File: src/rtl/i2s_pkg.sv
// Shared definitions for the I2S receiver.
//   - i2s_state_e : receiver framing state (hunt for alignment, waiting for left, waiting for pair)
//   - WS_LEFT / WS_RIGHT : word-select levels for each channel
//   - DEFAULT_DATA_W : default sample width per channel
package i2s_pkg;

  localparam int unsigned DEFAULT_DATA_W = 16;

  localparam logic WS_LEFT  = 1'b0;
  localparam logic WS_RIGHT = 1'b1;

  localparam logic [1:0] HUNT      = 2'd0;
  localparam logic [1:0] LEFT_PEND = 2'd1;
  localparam logic [1:0] PAIR_PEND = 2'd2;

  typedef enum logic [1:0] {
    StHunt     = HUNT,
    StLeftPend = LEFT_PEND,
    StPairPend = PAIR_PEND
  } i2s_state_e;

endpackage

File: src/rtl/i2s_sync_edge.sv
// N-stage synchronizer for the asynchronous I2S lines plus a BCLK rise-event pulse.
// Ports:
//   clk, reset        : system clock, synchronous active-high reset
//   bclk_i/ws_i/sd_i  : raw I2S pins
//   ws_o/sd_o         : synchronized word select and serial data
//   rise_o            : one-clk pulse when synchronized BCLK goes 0 -> 1
module i2s_sync_edge #(
  parameter int unsigned SYNC_STAGES = 2
) (
  input  logic clk,
  input  logic reset,
  input  logic bclk_i,
  input  logic ws_i,
  input  logic sd_i,
  output logic ws_o,
  output logic sd_o,
  output logic rise_o
);

  logic [SYNC_STAGES-1:0] bclk_q, ws_q, sd_q;
  logic                   bclk_hist_q;

  always_ff @(posedge clk) begin
    if (reset) begin
      bclk_q      <= '0;
      ws_q        <= '0;
      sd_q        <= '0;
      bclk_hist_q <= 1'b0;
    end else begin
      bclk_q      <= {bclk_q[SYNC_STAGES-2:0], bclk_i};
      ws_q        <= {ws_q[SYNC_STAGES-2:0], ws_i};
      sd_q        <= {sd_q[SYNC_STAGES-2:0], sd_i};
      bclk_hist_q <= bclk_q[SYNC_STAGES-1];
    end
  end

  assign ws_o   = ws_q[SYNC_STAGES-1];
  assign sd_o   = sd_q[SYNC_STAGES-1];
  assign rise_o = bclk_q[SYNC_STAGES-1] & ~bclk_hist_q;

endmodule

File: src/rtl/i2s_rx.sv
// Standard (Philips) I2S receiver: oversamples BCLK/WS/SD in the clk domain, deserializes
// MSB-first words and presents complete left/right pairs on a valid/ready port.
// Ports:
//   clk, reset                 : system clock, synchronous active-high reset
//   i2s_bclk, i2s_ws, i2s_sd   : I2S lines (BCLK is sampled as data, never used as a clock)
//   out_left, out_right        : presented sample pair
//   out_valid, out_ready       : pair handshake
//   short_word                 : sticky, a word carried fewer than DATA_W bits
//   overrun                    : sticky, a pair was dropped while the output was full
//   err_clr                    : clears both sticky flags (a same-cycle set wins)
module i2s_rx
  import i2s_pkg::*;
#(
  parameter int unsigned DATA_W      = DEFAULT_DATA_W,
  parameter int unsigned SYNC_STAGES = 2
) (
  input  logic              clk,
  input  logic              reset,
  input  logic              i2s_bclk,
  input  logic              i2s_ws,
  input  logic              i2s_sd,
  output logic [DATA_W-1:0] out_left,
  output logic [DATA_W-1:0] out_right,
  output logic              out_valid,
  input  logic              out_ready,
  output logic              short_word,
  output logic              overrun,
  input  logic              err_clr
);

  localparam int unsigned       CNT_W    = $clog2(DATA_W + 1);
  localparam logic [CNT_W-1:0] FULL_CNT = CNT_W'(DATA_W);

  logic bclk_rise, ws_s, sd_s;

  i2s_sync_edge #(
    .SYNC_STAGES(SYNC_STAGES)
  ) u_sync (
    .clk   (clk),
    .reset (reset),
    .bclk_i(i2s_bclk),
    .ws_i  (i2s_ws),
    .sd_i  (i2s_sd),
    .ws_o  (ws_s),
    .sd_o  (sd_s),
    .rise_o(bclk_rise)
  );

  // Captured bit from the last rise event; processed the following cycle.
  logic samp_v_q, samp_ws_q, samp_sd_q;
  logic ws_d_q, ws_d_d;
  logic [DATA_W-1:0] shift_q, shift_d, shift_in, word;
  logic [CNT_W-1:0]  cnt_q, cnt_d, cnt_in;
  logic              boundary;

  i2s_state_e state_q, state_d;
  logic       store_left, pair_done, word_short;

  logic [DATA_W-1:0] left_hold_q, left_hold_d;
  logic [DATA_W-1:0] out_left_q, out_left_d, out_right_q, out_right_d;
  logic              out_valid_q, out_valid_d;
  logic              short_q, short_d, overrun_q, overrun_d;
  logic              load, drop;

  // Deserializer: the boundary bit is the LSB of the outgoing word, so it is shifted in
  // before the word is finalized.
  always_comb begin
    boundary = samp_v_q && (samp_ws_q != ws_d_q);
    if (cnt_q < FULL_CNT) begin
      shift_in = {shift_q[DATA_W-2:0], samp_sd_q};
      cnt_in   = cnt_q + CNT_W'(1);
    end else begin
      shift_in = shift_q;
      cnt_in   = cnt_q;
    end
    // Short words are left-aligned with zero LSBs.
    word = (cnt_in < FULL_CNT) ? (shift_in << (FULL_CNT - cnt_in)) : shift_in;

    ws_d_d  = ws_d_q;
    shift_d = shift_q;
    cnt_d   = cnt_q;
    if (samp_v_q) begin
      ws_d_d = samp_ws_q;
      if (boundary) begin
        shift_d = '0;
        cnt_d   = '0;
      end else begin
        shift_d = shift_in;
        cnt_d   = cnt_in;
      end
    end
  end

  // FSM: state register
  always_ff @(posedge clk) begin
    if (reset) begin
      state_q <= StHunt;
    end else begin
      state_q <= state_d;
    end
  end

  // FSM: next state
  always_comb begin
    state_d = state_q;
    unique case (state_q)
      StHunt:     if (boundary && (samp_ws_q == WS_LEFT)) state_d = StLeftPend;
      StLeftPend: if (store_left) state_d = StPairPend;
      StPairPend: if (pair_done) state_d = StLeftPend;
      default:    state_d = StHunt;
    endcase
  end

  // FSM: outputs. The word finalized in hunt is a partial and is neither kept nor flagged.
  always_comb begin
    store_left = 1'b0;
    pair_done  = 1'b0;
    unique case (state_q)
      StLeftPend: store_left = boundary && (ws_d_q == WS_LEFT);
      StPairPend: pair_done  = boundary && (ws_d_q == WS_RIGHT);
      default:    ;
    endcase
    word_short = boundary && (state_q != StHunt) && (cnt_in < FULL_CNT);
  end

  // Output register and sticky flags
  always_comb begin
    load = pair_done && (!out_valid_q || out_ready);
    drop = pair_done && out_valid_q && !out_ready;

    left_hold_d = store_left ? word : left_hold_q;
    out_left_d  = load ? left_hold_q : out_left_q;
    out_right_d = load ? word : out_right_q;

    if (load) begin
      out_valid_d = 1'b1;
    end else if (out_ready) begin
      out_valid_d = 1'b0;
    end else begin
      out_valid_d = out_valid_q;
    end

    short_d   = word_short ? 1'b1 : (err_clr ? 1'b0 : short_q);
    overrun_d = drop       ? 1'b1 : (err_clr ? 1'b0 : overrun_q);
  end

  always_ff @(posedge clk) begin
    if (reset) begin
      samp_v_q    <= 1'b0;
      samp_ws_q   <= 1'b0;
      samp_sd_q   <= 1'b0;
      ws_d_q      <= 1'b0;
      shift_q     <= '0;
      cnt_q       <= '0;
      left_hold_q <= '0;
      out_left_q  <= '0;
      out_right_q <= '0;
      out_valid_q <= 1'b0;
      short_q     <= 1'b0;
      overrun_q   <= 1'b0;
    end else begin
      samp_v_q <= bclk_rise;
      if (bclk_rise) begin
        samp_ws_q <= ws_s;
        samp_sd_q <= sd_s;
      end
      ws_d_q      <= ws_d_d;
      shift_q     <= shift_d;
      cnt_q       <= cnt_d;
      left_hold_q <= left_hold_d;
      out_left_q  <= out_left_d;
      out_right_q <= out_right_d;
      out_valid_q <= out_valid_d;
      short_q     <= short_d;
      overrun_q   <= overrun_d;
    end
  end

  assign out_left   = out_left_q;
  assign out_right  = out_right_q;
  assign out_valid  = out_valid_q;
  assign short_word = short_q;
  assign overrun    = overrun_q;

endmodule
File: config.mk
export PLATFORM = asap7
export DESIGN_NAME = i2s_rx
export DESIGN_NICKNAME = d
export VERILOG_FILES = /design/src/rtl/i2s_pkg.sv /design/src/rtl/i2s_sync_edge.sv /design/src/rtl/i2s_rx.sv
export SDC_FILE = /design/constraint.sdc
export NUM_CORES = 1
export LEC_CHECK = 0
export BUFFER_PORTS_ARGS = -buffer_cell BUFx2_ASAP7_75t_R
export CORE_ASPECT_RATIO = 1.5
export CORE_MARGIN = 1
export CORE_UTILIZATION = 51
export CORNER = BC
export CTS_CLUSTER_SIZE = 10
export DETAILED_ROUTE_END_ITERATION = 16
export PLACE_DENSITY = 0.71
export SLEW_MARGIN = 25
export SYNTH_ARGS = -nofsm -noshare
export SYNTH_HDL_FRONTEND = slang
export SYNTH_SLANG_ARGS = --single-unit
File: constraint.sdc
# times in ps, capacitances in fF
create_clock -name clk -period 610 [get_ports clk]
set_clock_uncertainty 5 [all_clocks]
set_input_delay 30.5 -clock clk [delete_from_list [all_inputs] [get_ports clk]]
set_output_delay 30.5 -clock clk [all_outputs]
set_load 3 [all_outputs]
After elaboration in Yosys (flattened, before gate mapping) --
Index checks and enable logic that the tools add are counted. Widths: inputs -> output; s select.
Word-level totals: word-level logic and storage cells 66, flip-flop bits (word level) 85, input port bits 7, output and inout bits 35
Operators by class: $add $sub $neg 2, reduce and logical (&&, ||, !) cells 18, equality and inequality tests 6, bitwise logic cells 4, mux-type cells 16, order comparisons 2, shift-type cells 1
Operators with widths (number):
- $mux 16 | 3
- $shl 16x5->16 | 1
- $lt 5x5->1 const B | 2
- $mux 5 | 2
- $logic_and 1x1->1 | 9
- $reduce_bool 2->1 | 4
- $mux 1 | 7
- $mux 2 | 3
- $ne 2x2->1 const B | 3
- $pmux 2 s3 | 1
- $add 5x1->5 const B | 1
- $sub 5x5->5 const A | 1
- $not 1->1 | 3
- $reduce_and 3->1 | 1
- $eq 2x1->1 const B | 1
- $eq 2x2->1 const B | 1
- $logic_not 1->1 | 2
- $logic_not 2->1 | 1
- $and 1x1->1 | 1
- $logic_or 1x1->1 | 1
- $ne 1x1->1 | 1

Longest topological paths before layout --
Gate-level depths: netlist of the first run.
word-level depth 7, depth in mapped cells 8, gate-level depth less buffers 6

Modules after synthesis --
From an unflattened synthesis of the first run, not the netlist that was laid out.
Unflattened totals: cells, all modules 595, area, all modules 73.687 µm²
Modules (own cells, without submodules):
- i2s_rx | times used 1, cells an instance 576, area each 70.553 µm²
- i2s_sync_edge | times used 1, cells an instance 19, area each 3.135 µm²

Least setup slack after synthesis of the first run --
No wires, ideal clock.
path type register to register, from register cnt_q[4], to register left_hold_q[13], data arrival time 212.0 ps, clock period less this slack 227.0 ps, slack 383.0 ps, library setup time 10.1 ps, stages on the path, launching flop included 8, buffers on the path 1, path through DFFHQNx1 -> BUFx6f -> NAND2x1 -> OA211x2 -> OR4x1 -> OA211x2 -> OR5x1 -> OA211x2
On the way: word-level cells in the longest chain between the ends 5, elaborated cells on any way between the ends 8, those cells by class add/sub (2); order compare (2); shift (1); mux (3)
Ends and longest elaborated chain:
- start, declared | line i2s_rx.sv:53 | logic [CNT_W-1:0] cnt_q, cnt_d, cnt_in;
- start signal, assigned | line i2s_rx.sv:169 | cnt_q <= cnt_d;
- $add 5x1->5 or $lt 5x5->1 (tied branches) | line i2s_rx.sv:71, i2s_rx.sv:69
- $mux 5 | line i2s_rx.sv:69 | if (cnt_q < FULL_CNT) begin
- $sub 5x5->5 | line i2s_rx.sv:77 | word = (cnt_in < FULL_CNT) ? (shift_in << (FULL_CNT - cnt_in)) : shift_in;
- $shl 16x5->16 | line i2s_rx.sv:77
- $mux 16 (*) | line i2s_rx.sv:77
- end signal, assigned | line i2s_rx.sv:170 | left_hold_q <= left_hold_d;
- end, declared | line i2s_rx.sv:59 | logic [DATA_W-1:0] left_hold_q, left_hold_d;
Mark *: on every way between the ends. The rest lies on a longest branch, timed or not. A chain may end at the register's enable or synchronous reset.

Worst setup path in the final report of the first run --
from register samp_v_q, to register left_hold_q[15]
On the way: word-level cells in the longest chain between the ends 3
Ends and longest elaborated chain:
- start, declared | line i2s_rx.sv:50 | logic samp_v_q, samp_ws_q, samp_sd_q;
- start signal, assigned | line i2s_rx.sv:162 | samp_v_q <= bclk_rise;
- $logic_and 1x1->1 | line i2s_rx.sv:68 | boundary = samp_v_q && (samp_ws_q != ws_d_q);
- $logic_and 1x1->1 | line i2s_rx.sv:119 | StLeftPend: store_left = boundary && (ws_d_q == WS_LEFT);
- $mux 1 | line i2s_rx.sv:118 | unique case (state_q)
No other way between the ends.

==> results of run 1 <==
[through the flow]
stage	power, W	instance area (sq um)	cells	util (%)	hold slack, ps
6_report	0.000434	79.9	732	56.1	0.825
3_5_place_dp	0.000233	76.4	708	53.6	25.7
2_1_floorplan	0.000232	73.8	603	-	24.9
5_1_grt	0.000443	79.9	732	56.1	1.18
4_1_cts	0.000435	79.9	732	56.1	1.61
3_3_place_gp	0.000233	76.4	708	53.6	25.7
[layout by cell type, fill, tap and decap left out, types with 16 or more instances in the layout]
cell type  netlist  layout
AO32x1          16      16
AND2x2          42      42
NAND2x1         52      52
OR4x1           17      17
AO21x1          23      23
DFFHQNx1        85      85
OA21x2          39      39
NOR2x1          34      34
INVx1           67      67
BUFx2           36      50
OA211x2         58      58
[flip-flops by register name, indices dropped and copies added (netlist names), 5 cells and up]
| signal | flops |
|---|---|
| left_hold_q | 16 |
| out_left | 16 |
| cnt_q | 5 |
| shift_q | 16 |
| out_right | 16 |
[cell usage after synthesis, drive strengths merged (2+ instances only)]
| cell type | count |
|---|---|
| NAND2 | 52 |
| OA21 | 39 |
| AO22 | 3 |
| AND3 | 14 |
| OA31 | 3 |
| AO32 | 16 |
| AND2 | 42 |
| OR2 | 11 |
| OAI21 | 12 |
| AO21 | 23 |
| OR5 | 5 |
| AO221 | 13 |
| AOI211 | 5 |
| AOI21 | 4 |
| OR3 | 14 |
| INV | 70 |
| AND5 | 3 |
| NOR2 | 34 |
| OAI22 | 10 |
| OA211 | 58 |
| BUF | 48 |
| AND4 | 13 |
| XNOR2 | 2 |
| OA222 | 2 |
| DFFHQN | 85 |
| OR4 | 17 |
[metal layers]
layer  share of wire (%)  GRT usage (%)  up-vias
M1                     -              -     2177
M2                    34           19.9     2961
M3                    54           21.5      339
M4                   7.3           1.78       65
M5                   3.8           3.19        2
M6                     0              0        2
M7                  0.38          0.368        -
[power by group]
group	switching [W]	internal [W]	total, W	leakage, nW
Combinational	0.00000939	0.00000527	0.0000147	38.6
Sequential	0.00000122	0.000210	0.000211	14.0
Clock	0.0000816	0.000127	0.000209	2.73
Total	0.0000922	0.000342	0.000434	55.4
[repair_timing]
item                                    in CTS  in global routing
resized for setup                            0                  0
hold buffers                                 8                  0
endpoints found under the setup margin       0                  0
endpoints found under the hold margin        5                  0
[cells by family (layout without fill, tap and decap cells)]
logic type	Yosys count	in the layout
xor gates and xnor gates	3	3
and+or+nand+nor	205	205
AOI/OAI and AO/OA	192	192
DFF	85	85
buffers and inverters	118	139
[path summary, 6_finish.rpt]
path / cells after the start / startpoint / slack [ps] / endpoint
min: 2 / reset / 0.8 / u_sync.bclk_q[1]
max: 6 / samp_v_q / 312 / left_hold_q[15]
min reg2reg: 1 / u_sync.sd_q[0] / 26 / u_sync.sd_q[1]
max reg2reg: 6 / samp_v_q / 312 / left_hold_q[15]
[final cells by class]
class | instances | share of cell area [%]
Clock buffer | 14 | 3.43
Tap cell | 108 | 3.94
Sequential cell | 85 | 31.0
Inverter | 70 | 3.90
Timing Repair Buffer | 53 | 4.91
Multi-Input combinational cell | 400 | 52.5
Clock inverter | 2 | 0.274
[worst max-delay path, stage by stage (launching register included)]
cell and delay (ps):
DFFHQNx1 59, INVx1 62, AND4x1 45, NAND2x1 49
OR3x1 38, OAI21x1 6, AO32x1 20
==> impl_metrics.prom, run 1 <==
# TYPE chip_impl_metric gauge
chip_impl_info{name="status",value="finished, final reports clean"} 1
chip_impl_metric{name="initial_core_util",unit="%"} 51.8
chip_impl_metric{name="grt_remaining_overflow",unit=""} 0
chip_impl_metric{name="m4WireLength",unit="um"} 115
chip_impl_metric{name="clk_path_buf_depth",unit=""} 2
chip_impl_metric{name="synthesis.nets",unit=""} 610
chip_impl_info{name="worstSetupPathType",value="register to register"} 1
chip_impl_metric{name="grt_start_max_net_pins",unit=""} 58
chip_impl_info{name="grt_setup_unrepaired",value="no"} 1
chip_impl_metric{name="syn_avg_cell_area",unit="sq um"} 0.122
chip_impl_metric{name="worst_setup_hold_path_clk_slew",unit="ps"} 22
chip_impl_metric{name="tightest_slew",unit="ps"} 143
chip_impl_metric{name="detail_route.wirelength",unit="um"} 1570
chip_impl_metric{name="power_per_unit_of_standard_cell_area",unit="nW/um^2"} 5440
chip_impl_metric{name="hpwl",unit="um"} 1170
chip_impl_metric{name="final.fill_count",unit=""} 783
chip_impl_metric{name="synth_compound_area_share",unit="%"} 31.0
chip_impl_metric{name="synth-adder-area-share",unit="%"} 0
chip_impl_info{name="setup.worst_path.end_class",value="register"} 1
chip_impl_metric{name="via_per_inst",unit=""} 7.58
chip_impl_metric{name="drv.max_cap_violation_count",unit=""} 0
chip_impl_metric{name="cts_made_buffers",unit=""} 9
chip_impl_metric{name="wire_per_inst",unit="um"} 2.15
chip_impl_metric{name="area.growth.synth_to_final",unit="%"} 8.34
chip_impl_metric{name="crit_arrival",unit="ps"} 333
chip_impl_metric{name="violation_count_after_the_first_detailed_routing_iteration",unit=""} 175
chip_impl_metric{name="detailroute.wirelength.m3",unit="um"} 855
chip_impl_metric{name="antenna_cells_inserted",unit=""} 0
chip_impl_metric{name="die_y",unit="um"} 16.7
chip_impl_metric{name="drt_pre_antenna_iters",unit=""} 4
chip_impl_metric{name="cp.required",unit="ps"} 644
chip_impl_metric{name="period_minus_slack",unit="ps"} 298
chip_impl_metric{name="via_count",unit=""} 5546
chip_impl_metric{name="synth_cell_type_count",unit=""} 37
chip_impl_metric{name="groute.usage.overall",unit="%"} 9.67
chip_impl_metric{name="worstPathMaxFanout",unit=""} 23
chip_impl_metric{name="finish.net_count",unit=""} 626
chip_impl_metric{name="period_share",unit="%"} 48.9
chip_impl_info{name="hold_class",value="input port to register"} 1
chip_impl_metric{name="drive_gt1_share",unit="%"} 37.5
chip_impl_metric{name="h-tree-depth",unit=""} 3
chip_impl_metric{name="die_width",unit="um"} 11.8
chip_impl_metric{name="synth_sequential_area_ratio",unit="%"} 33.6
chip_impl_info{name="ranking_of_synthesized_cells_by_area",value="DFFHQNx1 34%, OA211x2 9.2%, NAND2x1 6.2%"} 1
chip_impl_metric{name="fraction_of_the_mapped_netlist_area_in_simple_logic_gates",unit="%"} 25.2
chip_impl_metric{name="core_region_area",unit="sq um"} 143
chip_impl_metric{name="multi_input_comb_area",unit="sq um"} 42.0
chip_impl_metric{name="core.rowCount",unit=""} 54
chip_impl_metric{name="fmaxAchievable",unit="MHz"} 3350
chip_impl_metric{name="fraction_of_registers_with_async_set_reset",unit="%"} 0
chip_impl_metric{name="grt_pass1_vias",unit=""} 5080
chip_impl_metric{name="top_level_ports",unit=""} 42
chip_impl_metric{name="max-slew-margin-rel",unit="%"} 55.4
chip_impl_metric{name="final_critical_path_setup_slack",unit="ps"} 312
chip_impl_metric{name="post-cts-setup-buffers",unit=""} 0
chip_impl_info{name="postSynth.topFlopCell",value="DFFHQNx1"} 1
chip_impl_metric{name="timing.final.setup_violations",unit=""} 0
chip_impl_metric{name="preCtsSetupSlack",unit="ps"} 313
chip_impl_info{name="clock_tree_from_tritoncts",value="done"} 1
chip_impl_metric{name="synthCells",unit=""} 603
chip_impl_metric{name="timing_hold_violations_final",unit=""} 0
chip_impl_metric{name="setup_total_negative_slack",unit="ps"} 0
chip_impl_metric{name="drc",unit=""} 0
chip_impl_info{name="start_kind",value="register"} 1
chip_impl_metric{name="syn-cell-area",unit="sq um"} 73.8
chip_impl_metric{name="finalWeightedCongestion",unit=""} 0.674
chip_impl_metric{name="die-area",unit="sq um"} 198
chip_impl_metric{name="register_area",unit="sq um"} 24.8
chip_impl_info{name="clockRootBuffer",value="BUFx4"} 1
chip_impl_metric{name="synth.yosys.warnings",unit=""} 1
chip_impl_metric{name="synth_xor_xnor_area_share",unit="%"} 0.652
chip_impl_metric{name="synth_seq_cells",unit=""} 85
chip_impl_info{name="combinational_family_with_the_most_area_after_synthesis",value="compound AO/OA/AOI/OAI gates"} 1
chip_impl_metric{name="port-buffer-count",unit=""} 41
chip_impl_metric{name="clock_sinks",unit=""} 85
chip_impl_metric{name="synth_top_area_share",unit="%"} 33.6
chip_impl_metric{name="m2Wirelength",unit="um"} 535
chip_impl_metric{name="static-leakage-power",unit="nW"} 55.4
chip_impl_metric{name="grt_first_pass_wirelength",unit="um"} 2490
chip_impl_info{name="synth.largest_area_cell",value="DFFHQNx1"} 1
chip_impl_metric{name="ir_drop",unit="V"} 0.00282
chip_impl_metric{name="clk-insertion-delay-late",unit="ps"} 50
chip_impl_metric{name="postRouteAntennaNets",unit=""} 0
chip_impl_metric{name="slew_viol_final",unit=""} 0
Note: power is estimated with default switching activity, not from simulation.
==> run 2: changes to the inputs <==
==> constraint.sdc (replaced) <==
# times in ps, capacitances in fF
create_clock -name clk -period 290 [get_ports clk]
set_clock_uncertainty 5 [all_clocks]
set_input_delay 14.5 -clock clk [delete_from_list [all_inputs] [get_ports clk]]
set_output_delay 14.5 -clock clk [all_outputs]
set_load 3 [all_outputs]
==> impl_metrics.prom, run 2 (same netlist as run 1, synthesis figures left out) <==
# TYPE chip_impl_metric gauge
chip_impl_metric{name="slew_viol_final",unit=""} 0
chip_impl_info{name="most_frequent_cells_in_the_layout",value="85 x DFFHQNx1, 67 x INVx1, 60 x BUFx2"} 1
chip_impl_metric{name="period_share",unit="%"} 87.3
chip_impl_info{name="cp_dominant_cell_by_count",value="OA211x2"} 1
chip_impl_metric{name="die_width",unit="um"} 11.8
chip_impl_metric{name="clk-insertion-delay-late",unit="ps"} 50
chip_impl_metric{name="post-cts-setup-buffers",unit=""} 0
chip_impl_metric{name="tightest_slew",unit="ps"} 79.2
chip_impl_metric{name="via_per_inst",unit=""} 7.58
chip_impl_metric{name="cts_resized",unit=""} 0
chip_impl_info{name="crit_path_top_delay_cell",value="DFFHQNx1"} 1
chip_impl_metric{name="clock_sinks",unit=""} 85
chip_impl_metric{name="die-area",unit="sq um"} 198
chip_impl_metric{name="cts_made_buffers",unit=""} 9
chip_impl_metric{name="antenna_cells_inserted",unit=""} 0
chip_impl_metric{name="core.rowCount",unit=""} 54
chip_impl_metric{name="grt_first_pass_wirelength",unit="um"} 2550
chip_impl_metric{name="timing.final.setup_violations",unit=""} 0
chip_impl_metric{name="top_level_ports",unit=""} 42
chip_impl_metric{name="via_count",unit=""} 5708
chip_impl_metric{name="finalWeightedCongestion",unit=""} 0.762
chip_impl_metric{name="postRouteAntennaNets",unit=""} 0
chip_impl_metric{name="grt_remaining_overflow",unit=""} 0
chip_impl_metric{name="finish.net_count",unit=""} 647
chip_impl_metric{name="worstPathMaxFanout",unit=""} 57
chip_impl_info{name="hold_class",value="input port to register"} 1
chip_impl_metric{name="clk_path_buf_depth",unit=""} 2
chip_impl_metric{name="port-buffer-count",unit=""} 41
chip_impl_metric{name="finalHoldWorstSlack",unit="ps"} 1.34
chip_impl_metric{name="power_per_unit_of_standard_cell_area",unit="nW/um^2"} 9470
chip_impl_info{name="grt_setup_unrepaired",value="no"} 1
chip_impl_info{name="clockRootBuffer",value="BUFx4"} 1
chip_impl_metric{name="swShare",unit="%"} 25.3
chip_impl_metric{name="critical_path.max_stage_delay",unit="ps"} 46
chip_impl_metric{name="final_critical_path_setup_slack",unit="ps"} 36.9
chip_impl_metric{name="worst_setup_hold_path_clk_slew",unit="ps"} 20
chip_impl_info{name="status",value="finished, final reports clean"} 1
chip_impl_info{name="critical-path-top-delay-family",value="compound AO/OA/AOI/OAI gates"} 1
chip_impl_metric{name="hpwl",unit="um"} 1240
chip_impl_info{name="layout.cells.most_common",value="DFFHQNx1"} 1
chip_impl_metric{name="grt_pass1_vias",unit=""} 5332
chip_impl_metric{name="critPathBufInv",unit=""} 1
chip_impl_metric{name="period_minus_slack",unit="ps"} 253
chip_impl_metric{name="groute.usage.overall",unit="%"} 9.99
chip_impl_metric{name="totalPowerFinal",unit="W"} 0.000766
chip_impl_metric{name="cts.hold.buffers_added",unit=""} 18
chip_impl_metric{name="grt_start_max_net_pins",unit=""} 58
chip_impl_info{name="start_kind",value="register"} 1
chip_impl_metric{name="violation_count_after_the_first_detailed_routing_iteration",unit=""} 189
chip_impl_metric{name="post_layout_nonfiller_instances",unit=""} 753
chip_impl_metric{name="area.growth.synth_to_final",unit="%"} 9.59
chip_impl_metric{name="core_region_area",unit="sq um"} 143
chip_impl_metric{name="initial_core_util",unit="%"} 51.8
chip_impl_info{name="worstSetupPathType",value="register to register"} 1
chip_impl_metric{name="crit_arrival",unit="ps"} 297
chip_impl_metric{name="drv.max_cap_violation_count",unit=""} 0
chip_impl_metric{name="preCtsSetupSlack",unit="ps"} 40.6
chip_impl_metric{name="drc",unit=""} 0
chip_impl_metric{name="drive_gt1_share",unit="%"} 39.5
chip_impl_metric{name="wire_per_inst",unit="um"} 2.14
chip_impl_metric{name="fmaxAchievable",unit="MHz"} 3950
chip_impl_metric{name="max-slew-margin-rel",unit="%"} 75.3
chip_impl_metric{name="cp.required",unit="ps"} 333
chip_impl_metric{name="ir_drop",unit="V"} 0.00314
chip_impl_metric{name="setup_total_negative_slack",unit="ps"} 0
chip_impl_metric{name="drt_pre_antenna_iters",unit=""} 5
chip_impl_metric{name="combinational_power_share",unit="%"} 4.5
chip_impl_info{name="setup.worst_path.end_class",value="register"} 1
chip_impl_metric{name="die_y",unit="um"} 16.7
chip_impl_metric{name="detail_route.wirelength",unit="um"} 1620
chip_impl_metric{name="p_int",unit="W"} 0.000572
chip_impl_metric{name="power_frac_seq",unit="%"} 58.0
chip_impl_metric{name="timing_hold_violations_final",unit=""} 0
chip_impl_info{name="path_cells",value="BUFx6f -> NAND2x1 -> OA211x2 -> OR4x1 -> OA211x2 -> OR5x1 -> OA211x2"} 1
chip_impl_metric{name="p_sw",unit="W"} 0.000194
chip_impl_metric{name="clkPwrFrac",unit="%"} 37.5
chip_impl_info{name="clock_tree_from_tritoncts",value="done"} 1
chip_impl_metric{name="static-leakage-power",unit="nW"} 56.5
chip_impl_metric{name="h-tree-depth",unit=""} 3
chip_impl_metric{name="numPlacedInstances",unit=""} 719
==> run 2: changes by cell type in the layout (fill, tap and decap cells not counted), sizes merged <==
cell | before | now
INV | 72 | 74
CKINVDC | 0 | 1
BUF | 67 | 85
==> run 2: final cells by class <==
class	instances	area (sq um)
repair buffers	74	5.85
clock inverters	5	0.729
inverters	70	3.12
flip-flops and latches	85	24.8
clock buffers	11	1.22
well taps	108	3.15
multi-input cells	400	42.0
fillers	752	61.7
==> run 2: worst reg2reg max path: stages (launching register included) <==
cell      delay (ps)
DFFHQNx1          46
BUFx6f            30
NAND2x1           26
OA211x2           30
OR4x1             30
OA211x2           29
OR5x1             33
OA211x2           24
==> run 2: metrics by stage <==
step / util, % / area [sq um]
finish: 56.7 / 80.8
global route: 56.7 / 80.8
CTS: 56.7 / 80.8
detailed placement: 54.4 / 77.6
global placement: 54.4 / 77.6
floorplan: - / 73.8
==> run 2: metal layers <==
layer  wire length (um)  GRT usage, %
M5                  138          5.54
M2                  494          18.8
M4                  133          1.74
M3                  831          21.8
M6                    2             0
M7                   14         0.794
==> run 2: worst paths after layout <==
| check | startpoint | slack [ps] | to | cells past startpoint |
|---|---|---|---|---|
| setup reg to reg | cnt_q[4] | 37 | left_hold_q[13] | 7 |
| hold reg to reg | u_sync.sd_q[0] | 25 | u_sync.sd_q[1] | 1 |
| hold / removal | reset | 1 | cnt_q[4] | 4 |
| setup / recovery | cnt_q[4] | 37 | left_hold_q[13] | 7 |
==> run 2: power by group through the flow <==
| stage | logic (W) | clock network [W] | registers (W) |
|---|---|---|---|
| 4_1_cts | 0.0000343 | 0.000290 | 0.000444 |
| 2_1_floorplan | 0.0000271 | 0 | 0.000461 |
| 3_3_place_gp | 0.0000295 | 0 | 0.000462 |
| 5_1_grt | 0.0000359 | 0.000302 | 0.000444 |
| 6_report | 0.0000344 | 0.000287 | 0.000444 |
| 3_5_place_dp | 0.0000297 | 0 | 0.000462 |
==> run 3: changes to the inputs <==
--- a/config.mk
+++ b/config.mk
@@ -12,6 +12,7 @@
 export CORNER = BC
 export CTS_CLUSTER_SIZE = 10
 export DETAILED_ROUTE_END_ITERATION = 16
+export HOLD_SLACK_MARGIN = 12.0
 export PLACE_DENSITY = 0.71
 export SLEW_MARGIN = 25
 export SYNTH_ARGS = -nofsm -noshare
==> impl_metrics.prom, run 3 (same netlist as run 1, synthesis figures left out) <==
# TYPE chip_impl_metric gauge
chip_impl_metric{name="period_share",unit="%"} 87.9
chip_impl_metric{name="fmaxAchievable",unit="MHz"} 3930
chip_impl_metric{name="clkPwrFrac",unit="%"} 37.5
chip_impl_info{name="grt_setup_unrepaired",value="no"} 1
chip_impl_info{name="grt_busiest_layer",value="M3"} 1
chip_impl_metric{name="antenna_cells_inserted",unit=""} 0
chip_impl_metric{name="post_layout_nonfiller_instances",unit=""} 760
chip_impl_metric{name="p_int",unit="W"} 0.000573
chip_impl_metric{name="final_critical_path_setup_slack",unit="ps"} 35.2
chip_impl_metric{name="timing_hold_violations_final",unit=""} 0
chip_impl_metric{name="setup_total_negative_slack",unit="ps"} 0
chip_impl_metric{name="worst-r2r-setup-slack",unit="ps"} 35
chip_impl_info{name="min_from",value="i2s_ws"} 1
chip_impl_metric{name="detailroute.wirelength.m3",unit="um"} 863
chip_impl_metric{name="totalPowerFinal",unit="W"} 0.000768
chip_impl_info{name="start_kind",value="register"} 1
chip_impl_metric{name="p_sw",unit="W"} 0.000195
chip_impl_metric{name="cts_resized",unit=""} 0
chip_impl_metric{name="cp.required",unit="ps"} 333
chip_impl_metric{name="via_count",unit=""} 5755
chip_impl_info{name="setup.worst_path.end_class",value="register"} 1
chip_impl_info{name="clockRootBuffer",value="BUFx4"} 1
chip_impl_metric{name="cell_area_placed",unit="sq um"} 77.6
chip_impl_info{name="worstSetupPathType",value="register to register"} 1
chip_impl_metric{name="die-area",unit="sq um"} 198
chip_impl_metric{name="grt_start_max_net_pins",unit=""} 58
chip_impl_metric{name="die_width",unit="um"} 11.8
chip_impl_metric{name="drc",unit=""} 0
chip_impl_metric{name="ir_drop",unit="V"} 0.00315
chip_impl_info{name="r2r_start",value="cnt_q[4]"} 1
chip_impl_info{name="hold_class",value="input port to register"} 1
chip_impl_metric{name="finish.net_count",unit=""} 654
chip_impl_metric{name="grt_pass1_vias",unit=""} 5390
chip_impl_metric{name="hpwl",unit="um"} 1240
chip_impl_metric{name="worstPathMaxFanout",unit=""} 57
chip_impl_metric{name="h-tree-depth",unit=""} 3
chip_impl_metric{name="combinational_power_share",unit="%"} 4.7
chip_impl_metric{name="tightest_slew",unit="ps"} 78.8
chip_impl_metric{name="global_route.usage.m4",unit="%"} 1.78
chip_impl_metric{name="top_level_ports",unit=""} 42
chip_impl_metric{name="finalWeightedCongestion",unit=""} 0.762
chip_impl_info{name="status",value="finished, final reports clean"} 1
chip_impl_metric{name="post-cts-setup-buffers",unit=""} 0
chip_impl_metric{name="core_region_area",unit="sq um"} 143
chip_impl_metric{name="core.rowCount",unit=""} 54
chip_impl_metric{name="clk-insertion-delay-late",unit="ps"} 50
chip_impl_metric{name="m2Wirelength",unit="um"} 498
chip_impl_metric{name="clk_path_buf_depth",unit=""} 2
chip_impl_metric{name="power_frac_seq",unit="%"} 57.8
chip_impl_metric{name="max-slew-margin-rel",unit="%"} 75.4
chip_impl_metric{name="use_m2",unit="%"} 18.9
chip_impl_metric{name="m4WireLength",unit="um"} 131
chip_impl_metric{name="power_per_unit_of_standard_cell_area",unit="nW/um^2"} 9440
chip_impl_metric{name="via_per_inst",unit=""} 7.57
chip_impl_metric{name="timing.reg2reg.worst_path_depth",unit=""} 7
chip_impl_metric{name="wire_per_inst",unit="um"} 2.15
chip_impl_metric{name="period_minus_slack",unit="ps"} 255
chip_impl_info{name="layout.cells.most_common",value="DFFHQNx1"} 1
chip_impl_metric{name="design_area",unit="sq um"} 81.3
chip_impl_metric{name="numPlacedInstances",unit=""} 719
chip_impl_metric{name="drt_pre_antenna_iters",unit=""} 4
chip_impl_info{name="critical_path.reg2reg.endpoint",value="left_hold_q[13]"} 1
chip_impl_metric{name="groute.layer.m3.usage",unit="%"} 22.0
chip_impl_metric{name="area.growth.synth_to_final",unit="%"} 10.3
chip_impl_metric{name="violation_count_after_the_first_detailed_routing_iteration",unit=""} 183
chip_impl_metric{name="hold_depth",unit=""} 6
chip_impl_metric{name="drv.max_cap_violation_count",unit=""} 0
chip_impl_metric{name="postRouteAntennaNets",unit=""} 0
chip_impl_metric{name="crit_arrival",unit="ps"} 298
chip_impl_info{name="most_frequent_cells_in_the_layout",value="85 x DFFHQNx1, 67 x INVx1, 67 x BUFx2"} 1
chip_impl_metric{name="worst_setup_hold_path_clk_slew",unit="ps"} 22
chip_impl_metric{name="detail_route.wirelength",unit="um"} 1630
chip_impl_metric{name="static-leakage-power",unit="nW"} 56.8
chip_impl_metric{name="timing.final.setup_violations",unit=""} 0
chip_impl_metric{name="port-buffer-count",unit=""} 41
chip_impl_info{name="clock_tree_from_tritoncts",value="done"} 1
chip_impl_metric{name="initial_core_util",unit="%"} 51.8
chip_impl_metric{name="drive_gt1_share",unit="%"} 40.2
chip_impl_metric{name="cts_made_buffers",unit=""} 9
chip_impl_metric{name="slew_viol_final",unit=""} 0
chip_impl_metric{name="swShare",unit="%"} 25.4
chip_impl_metric{name="grt_first_pass_wirelength",unit="um"} 2570
chip_impl_metric{name="clock_sinks",unit=""} 85
chip_impl_metric{name="grt_remaining_overflow",unit=""} 0
chip_impl_metric{name="die_y",unit="um"} 16.7
chip_impl_metric{name="preCtsSetupSlack",unit="ps"} 40.6
chip_impl_info{name="whs_endpoint",value="u_sync.ws_q[0]"} 1
chip_impl_metric{name="groute.usage.overall",unit="%"} 10.1
-- run 3: changes by cell type in the layout (fill, tap and decap cells not counted), sizes merged --
cell / delta
BUF: +7
-- run 3: worst max path at each step --
stage	from	endpoint	slack, ps	depth (start not counted)
floorplan	cnt_q[4]	left_hold_q[13]	63	7
global placement	cnt_q[4]	left_hold_q[13]	43	6
detailed placement	cnt_q[4]	left_hold_q[13]	41	7
CTS	cnt_q[4]	left_hold_q[13]	44	7
global route	cnt_q[4]	left_hold_q[13]	32	7
finish	cnt_q[4]	left_hold_q[13]	35	7
-- run 3: area by class of cell --
cell class	count	area, sq um
Clock inverter	5	0.729
Inverter	70	3.12
Timing Repair Buffer	81	6.36
Tap cell	108	3.15
Multi-Input combinational cell	400	42.0
Fill cell	750	61.2
Sequential cell	85	24.8
Clock buffer	11	1.22
-- run 3: timing repair --
item	CTS	global route
endpoints found under the hold margin	17	0
setup endpoints to repair	0	0
hold buffers	25	0
-- run 3: power groups by stage --
| stage | logic (W) | registers, W | clock network [W] |
|---|---|---|---|
| after floorplan | 0.0000271 | 0.000461 | 0 |
| after global placement | 0.0000295 | 0.000462 | 0 |
| after detailed placement | 0.0000297 | 0.000462 | 0 |
| after CTS | 0.0000360 | 0.000444 | 0.000290 |
| after global routing | 0.0000378 | 0.000444 | 0.000303 |
| final | 0.0000362 | 0.000444 | 0.000288 |
-- run 3: through the flow --
step | utilization (%) | hold WS, ps
global placement | 54.4 | 23.4
floorplan | - | 11.7
CTS | 57.1 | 15.6
detailed placement | 54.4 | 23.4
finish | 57.1 | 17.3
global route | 57.1 | 16.4
-- run 3: critical path: stages, from the launching register on --
cell,delay (ps)
DFFHQNx1,46
BUFx6f,32
NAND2x1,13
OA211x2,30
OR4x1,29
OA211x2,28
OR5x1,33
OA211x2,24
-- run 3: per-layer routing --
layer  part of all wire (%)  vias to the layer above
M4                      8.0                      101
M1                        -                     2233
M2                       31                     3039
M6                     0.12                        4
M3                       53                      371
M7                     0.86                        -
M5                      7.4                        7
